[config.mk]
export PLATFORM = ihp-sg13g2
export DESIGN_NAME = ir_queue
export DESIGN_NICKNAME = d
export VERILOG_FILES = /design/src/rtl/ir_pkg.sv /design/src/rtl/ir_fifo.sv /design/src/rtl/ir_queue.sv
export SDC_FILE = /design/constraint.sdc
export NUM_CORES = 1
export LEC_CHECK = 0
export BUFFER_PORTS_ARGS = -buffer_cell sg13g2_buf_2
export CORE_MARGIN = 20
export CORE_UTILIZATION = 59
export CTS_BUF_LIST = sg13g2_buf_4 sg13g2_buf_8
export DETAILED_ROUTE_END_ITERATION = 7
export PLACE_DENSITY = 0.95
export SLEW_MARGIN = 30
export SYNTH_ARGS = -nofsm -noshare
export SYNTH_HDL_FRONTEND = slang
export SYNTH_HIERARCHICAL = 1
export SYNTH_SLANG_ARGS = --single-unit
export TNS_END_PERCENT = 100
[constraint.sdc]
create_clock -name clock -period 1.6 [get_ports clock]
set_input_delay 0.32 -clock clock [delete_from_list [all_inputs] [get_ports clock]]
set_output_delay 0.32 -clock clock [all_outputs]
set_load 0.03 [all_outputs]
[src/rtl/ir_pkg.sv]
// ir_pkg: default instruction field widths and field-slice helpers shared by
// the instruction register and the control sequencer.
package ir_pkg;

  localparam int unsigned OP_W   = 4;
  localparam int unsigned CC_W   = 4;
  localparam int unsigned ADDR_W = 12;
  localparam int unsigned IW     = OP_W + CC_W + 2 * ADDR_W;

  // Widest instruction word the slice helpers can handle
  localparam int unsigned MAX_W  = 64;

  typedef logic [MAX_W-1:0] word_t;

  // Low-order mask of w ones
  function automatic word_t field_mask(input int unsigned w);
    return (word_t'(1) << w) - word_t'(1);
  endfunction

  // Word layout, MSB first: op | cc | s_a | de_a
  function automatic word_t get_op(input word_t w, input int unsigned op_w,
                                   input int unsigned cc_w, input int unsigned addr_w);
    return (w >> (cc_w + 2 * addr_w)) & field_mask(op_w);
  endfunction

  function automatic word_t get_cc(input word_t w, input int unsigned cc_w,
                                   input int unsigned addr_w);
    return (w >> (2 * addr_w)) & field_mask(cc_w);
  endfunction

  function automatic word_t get_sa(input word_t w, input int unsigned addr_w);
    return (w >> addr_w) & field_mask(addr_w);
  endfunction

  function automatic word_t get_dea(input word_t w, input int unsigned addr_w);
    return w & field_mask(addr_w);
  endfunction

endpackage

[src/rtl/ir_fifo.sv]
// ir_fifo: circular prefetch queue of DEPTH words (DEPTH a power of two).
// clr empties the queue and takes priority over push and pop.
module ir_fifo
  import ir_pkg::*;
#(
  parameter  int unsigned WIDTH = 32,
  parameter  int unsigned DEPTH = 4,
  localparam int unsigned AW    = (DEPTH > 1) ? $clog2(DEPTH) : 1,
  localparam int unsigned LW    = $clog2(DEPTH + 1)
) (
  input  logic             clk,
  input  logic             rst,
  input  logic             clr,
  input  logic             push,
  input  logic             pop,
  input  logic [WIDTH-1:0] din,
  output logic [WIDTH-1:0] dout,
  output logic [LW-1:0]    level,
  output logic             full,
  output logic             empty
);

  logic [WIDTH-1:0] r_mem [DEPTH];
  logic [AW-1:0]    r_wptr;
  logic [AW-1:0]    r_rptr;
  logic [LW-1:0]    r_level;

  assign dout  = r_mem[r_rptr];
  assign level = r_level;
  assign full  = (r_level == LW'(DEPTH));
  assign empty = (r_level == '0);

  // Storage write; contents need no reset since level gates visibility
  always_ff @(posedge clk) begin
    if (push && !clr) r_mem[r_wptr] <= din;
  end

  // Pointers wrap naturally because DEPTH is a power of two
  always_ff @(posedge clk or posedge rst) begin
    if (rst) begin
      r_wptr  <= '0;
      r_rptr  <= '0;
      r_level <= '0;
    end else if (clr) begin
      r_wptr  <= '0;
      r_rptr  <= '0;
      r_level <= '0;
    end else begin
      if (push) r_wptr <= r_wptr + 1'b1;
      if (pop)  r_rptr <= r_rptr + 1'b1;
      case ({push, pop})
        2'b10:   r_level <= r_level + 1'b1;
        2'b01:   r_level <= r_level - 1'b1;
        default: r_level <= r_level;
      endcase
    end
  end

endmodule

[src/rtl/ir_queue.sv]
// ir_queue: instruction register fed by a prefetch queue. The current
// instruction is held in registered op/cc/s_a/de_a fields behind ir_fifo.
// Optional build macro IR_QUEUE_BYPASS_EN: an accepted push into an empty
// queue with a free current stage loads the fields directly (1-cycle latency).
module ir_queue
  import ir_pkg::*;
#(
  parameter  int unsigned OP_W   = ir_pkg::OP_W,
  parameter  int unsigned CC_W   = ir_pkg::CC_W,
  parameter  int unsigned ADDR_W = ir_pkg::ADDR_W,
  parameter  int unsigned DEPTH  = 4,
  localparam int unsigned IW     = OP_W + CC_W + 2 * ADDR_W,
  localparam int unsigned LW     = $clog2(DEPTH + 1)
) (
  input  logic              clock,
  input  logic              reset,
  input  logic              flush,
  input  logic              ir_cmd,
  input  logic [IW-1:0]     ir_datain,
  output logic              ir_ready,
  input  logic              ir_next,
  output logic              ir_valid,
  output logic [OP_W-1:0]   op,
  output logic [CC_W-1:0]   cc,
  output logic [ADDR_W-1:0] s_a,
  output logic [ADDR_W-1:0] de_a,
  output logic [LW-1:0]     level,
  output logic              ovf
);

  logic              r_valid;
  logic              r_ovf;
  logic [OP_W-1:0]   r_op;
  logic [CC_W-1:0]   r_cc;
  logic [ADDR_W-1:0] r_sa;
  logic [ADDR_W-1:0] r_dea;

  logic [IW-1:0]     w_dout;
  logic [LW-1:0]     w_level;
  logic              w_full;
  logic              w_empty;
  logic              w_accept;
  logic              w_slot;
  logic              w_bypass;
  logic              w_pop;
  logic              w_push;
  logic              w_load;
  logic [IW-1:0]     w_load_word;
  word_t             w_word;

  assign ir_ready = !w_full;
  assign w_accept = ir_cmd && ir_ready;
  assign w_slot   = !r_valid || ir_next;

`ifdef IR_QUEUE_BYPASS_EN
  assign w_bypass = w_accept && w_slot && w_empty && !flush;
`else
  assign w_bypass = 1'b0;
`endif

  // Flush suppresses every queue and field update in its cycle
  assign w_pop       = w_slot && !w_empty && !flush;
  assign w_push      = w_accept && !w_bypass && !flush;
  assign w_load      = w_pop || w_bypass;
  assign w_load_word = w_pop ? w_dout : ir_datain;
  assign w_word      = word_t'(w_load_word);

  ir_fifo #(
    .WIDTH (IW),
    .DEPTH (DEPTH)
  ) u_fifo (
    .clk   (clock),
    .rst   (reset),
    .clr   (flush),
    .push  (w_push),
    .pop   (w_pop),
    .din   (ir_datain),
    .dout  (w_dout),
    .level (w_level),
    .full  (w_full),
    .empty (w_empty)
  );

  // Current-instruction valid flag
  always_ff @(posedge clock or posedge reset) begin
    if (reset)        r_valid <= 1'b0;
    else if (flush)   r_valid <= 1'b0;
    else if (w_load)  r_valid <= 1'b1;
    else if (ir_next) r_valid <= 1'b0;
  end

  // Sticky overflow on a push attempted while the queue is full
  always_ff @(posedge clock or posedge reset) begin
    if (reset)                     r_ovf <= 1'b0;
    else if (flush)                r_ovf <= 1'b0;
    else if (ir_cmd && !ir_ready)  r_ovf <= 1'b1;
  end

  // Field registers change only on a load; flush leaves them stale
  always_ff @(posedge clock or posedge reset) begin
    if (reset) begin
      r_op  <= '0;
      r_cc  <= '0;
      r_sa  <= '0;
      r_dea <= '0;
    end else if (w_load) begin
      r_op  <= OP_W'(get_op(w_word, OP_W, CC_W, ADDR_W));
      r_cc  <= CC_W'(get_cc(w_word, CC_W, ADDR_W));
      r_sa  <= ADDR_W'(get_sa(w_word, ADDR_W));
      r_dea <= ADDR_W'(get_dea(w_word, ADDR_W));
    end
  end

  assign ir_valid = r_valid;
  assign op       = r_op;
  assign cc       = r_cc;
  assign s_a      = r_sa;
  assign de_a     = r_dea;
  assign level    = w_level;
  assign ovf      = r_ovf;

endmodule

==> impl_metrics.csv <==
group,metric,value,unit
run_status,status,"finished with violations",
run_status,violations,"fanout limit",
sta,fmax,0.6865,GHz
floorplanning,initial_core_util,60.61,%
finish,antenna_cells,0,
critical_path,crit_family,"simple AND/OR/NAND/NOR gates",
critical_path,regToRegEndpoint,"u_fifo/r_mem[3][9]$_DFFE_PP_",
grt,use_metal4,0.02466,%
finish,final_cell_mix,"169 x dfrbpq_1, 160 x mux2_1, 128 x tiehi",
critical_path,cp_num_buf_inv,2,
grt,grt_start_max_net_pins,17,
drt,vias_per_cell,6.031,
finish,num-fill-cells,816,
critical_path,reg2reg_depth,8,
sta,hold_violations,0,
critical_path,path_cells,"nor2_1, and2_1, nor3_2, nand2b_2, nor3_2, buf_8, buf_2, mux2_1",
grt,grt_first_pass_wirelength,35.78,mm
grt,grt_pass1_vias,4791,
placement,post-dp-hpwl,16.50,mm
yosys,yosys_warnings,4,
clock_network,cts.clk_slew.worst_paths,0.03,ns
placement,place_ws,0.08360,ns
clock_network,clkLatencyLatePin,0.30,ns
min_path,hold_class,"primary input to flip-flop",
critical_path,r2r-start,"u_fifo/level[0]$_DFFE_PP0P_",
clock_network,cts_setup_buffers,0,
critical_path,required,1.78,ns
clock_network,cts_num_sinks,169,
grt,grtUsageTotal,8.739,%
min_path,hold_path_depth,2,
placement,gp_congestion,0.5080,
finish,area_delta_synth_final,21.08,%
finish,final_nets,745,
drt,drt_pass1_iterations,4,
floorplanning,pin_count,75,
min_path,worstHoldStart,"flush",
grt,gr-total-overflow,0,
critical_path,critPathCaptureType,"flip-flop",
clock_network,cts_buffers,49,
critical_path,critical_path_class,"flip-flop to flip-flop",
sta,drv_fanout,1,
floorplanning,die_x,190.8,um
drt,num_vias,4312,
power_and_ir_drop,p_per_area,936.8,nW/um2
critical_path,crit_top_cell,"nor3_2",
yosys,synth_cell_type_count,23,
grt,gr-usage-metal3,12.38,%
critical_path,arrival,1.64,ns
sta,final-max-slew-violation-count,0,
placement,portBuffers,74,
grt,use_metal2,23.92,%
floorplanning,chipHeight,190.8,um
sta,postLayoutSetupSlackWorst,0.1433,ns
drt,wl,23.32,mm
critical_path,cp-start-kind,"flip-flop",
floorplanning,core,22150,um2
sta,skew,0.005162,ns
finish,multiInputGateArea,4581,um2
sta,relSlewSlack,83.72,%
yosys,synthCells,436,
drt,drc,0,
clock_network,cts_tree,"done",
sta,min_period,1.457,ns
finish,drive_above_1_share,22.24,%
drt,drtAntennaViolNets,0,
floorplanning,nWellTaps,0,
drt,wire_per_inst,32.61,um
sta,tns,0,ns
sta,setup_viol,0,
drt,drtIter0Drc,220,
clock_network,htreeDepth,5,
power_and_ir_drop,irDropWorstVdd,7499,uV
sta,min_period_over_period,91.05,%
sta,rsz0062_at_grt,"false",
power_and_ir_drop,power.leakage,508.5,nW
finish,layout_commonest_cell,"dfrbpq_1",
critical_path,slowest_stage,"dfrbpq_1",
finish,seqCellArea,8279,um2
yosys,synthesis.area,13420,um2
critical_path,cp_max_fo,8,
yosys,ys_seq_area_share,61.67,%
floorplanning,fp-row-count,39,
yosys,syn_area_per_cell,30.79,um2
critical_path,max_stage_delay,0.23,ns
run,drv_cap,0,
yosys,synth-seq-cells,169,
floorplanning,die_area,36420,um2
min_path,worstHoldEndpoint,"ovf$_DFFE_PP0P_",
power_and_ir_drop,power,15.23,mW
clock_network,clockBufferDepth,3,
sta,whs,0.1990,ns
grt,antenna_found_initial,0,
sta,worst_pin_slew,0.4082,ns
clock_network,cts_root_buf,"buf_8",
critical_path,r2r_slack,0.14,ns
grt,grt-busiest-layer,"Metal2",
## cell type report
type / count / area share (%)
inverter: 7 / 0.2344
timing repair buffer: 121 / 7.523
multi-input combinational: 232 / 28.18
clock inverter: 9 / 0.3014
sequential: 169 / 50.93
tie: 128 / 5.715
clock buffer: 49 / 7.110
## worst max-delay path by stage
stage | start | cells past startpoint | to
final | u_fifo/level[0]$_DFFE_PP0P_ | 8 | u_fifo/r_mem[3][9]$_DFFE_PP_
after global routing | u_fifo/level[1]$_DFFE_PP0P_ | 7 | u_fifo/r_mem[0][3]$_DFFE_PP_
after CTS | u_fifo/level[1]$_DFFE_PP0P_ | 7 | u_fifo/r_mem[3][29]$_DFFE_PP_
after detailed placement | ir_cmd | 7 | u_fifo/r_mem[3][29]$_DFFE_PP_
after global placement | ir_cmd | 7 | u_fifo/r_mem[3][24]$_DFFE_PP_
after floorplan | u_fifo/level[0]$_DFFE_PP0P_ | 8 | u_fifo/r_mem[3][10]$_DFFE_PP_
## state kept, by name (all words and copies together), names as in the netlist
signal and count:
u_fifo/r_rptr 2, ovf 1, u_fifo/r_mem 128, de_a 12
cc 4, s_a 12, op 4, u_fifo/level 3
ir_valid 1, u_fifo/r_wptr 2
## per-layer routing
metal	vias up	wire length, um
Metal2	2057	13700
Metal4	0	331
Metal1	2200	-
Metal5	-	0
Metal3	55	9289
## cell families (layout without fill, tap and decap cells)
| kind of cell | after synthesis | count (layout) | share of synthesized area, % |
|---|---|---|---|
| AOI/OAI and AO/OA | 3 | 3 | 0.2160 |
| muxes | 195 | 195 | 31.15 |
| and+or+nand+nor | 28 | 28 | 2.054 |
| xor gates and xnor gates | 6 | 6 | 0.6487 |
| DFF | 169 | 169 | 61.67 |
| other | 1 | 128 | 0.05406 |
| buffers and inverters | 34 | 186 | 4.203 |
## report_power, final
part / switching [mW] / internal [mW]
sequential: 0.566 / 7.75
clock: 1.22 / 2.26
combinational: 1.44 / 1.99
## Yosys cell counts
library cell | n | area share [%]
dfrbpq_1 | 169 | 62
mux2_1 | 160 | 22
mux4_1 | 32 | 9.1
buf_8 | 15 | 2.6
nor2_1 | 10 | 0.54
inv_1 | 7 | 0.28
buf_1 | 5 | 0.27
buf_2 | 5 | 0.34
nor2b_1 | 4 | 0.27
nor3_2 | 4 | 0.49
xnor2_1 | 4 | 0.43
mux2_2 | 3 | 0.45
a21oi_1 | 2 | 0.14
and2_1 | 2 | 0.14
buf_16 | 2 | 0.68
nand2_1 | 2 | 0.11
nand2b_2 | 2 | 0.22
nor3_1 | 2 | 0.14
xor2_1 | 2 | 0.22
a22oi_1 | 1 | 0.081
nand2_2 | 1 | 0.081
nor2_2 | 1 | 0.081
tiehi | 1 | 0.054
## what timing repair did
| action | CTS | global route |
|---|---|---|
| hold endpoints to repair | 0 | 0 |
| setup endpoints to repair | 0 | 50 |
| gates resized for setup | 0 | 3 |
| hold buffers | 0 | 0 |
## through the flow
step / cells / instance area [um2] / util (%)
finish: 715 / 16260 / 73.39
global placement: 657 / 15040 / 67.89
floorplan: 563 / 14350 / -
detailed placement: 657 / 15040 / 67.89
CTS: 715 / 16240 / 73.33
global route: 715 / 16260 / 73.39
Note: power is estimated with default switching activity, not from simulation.
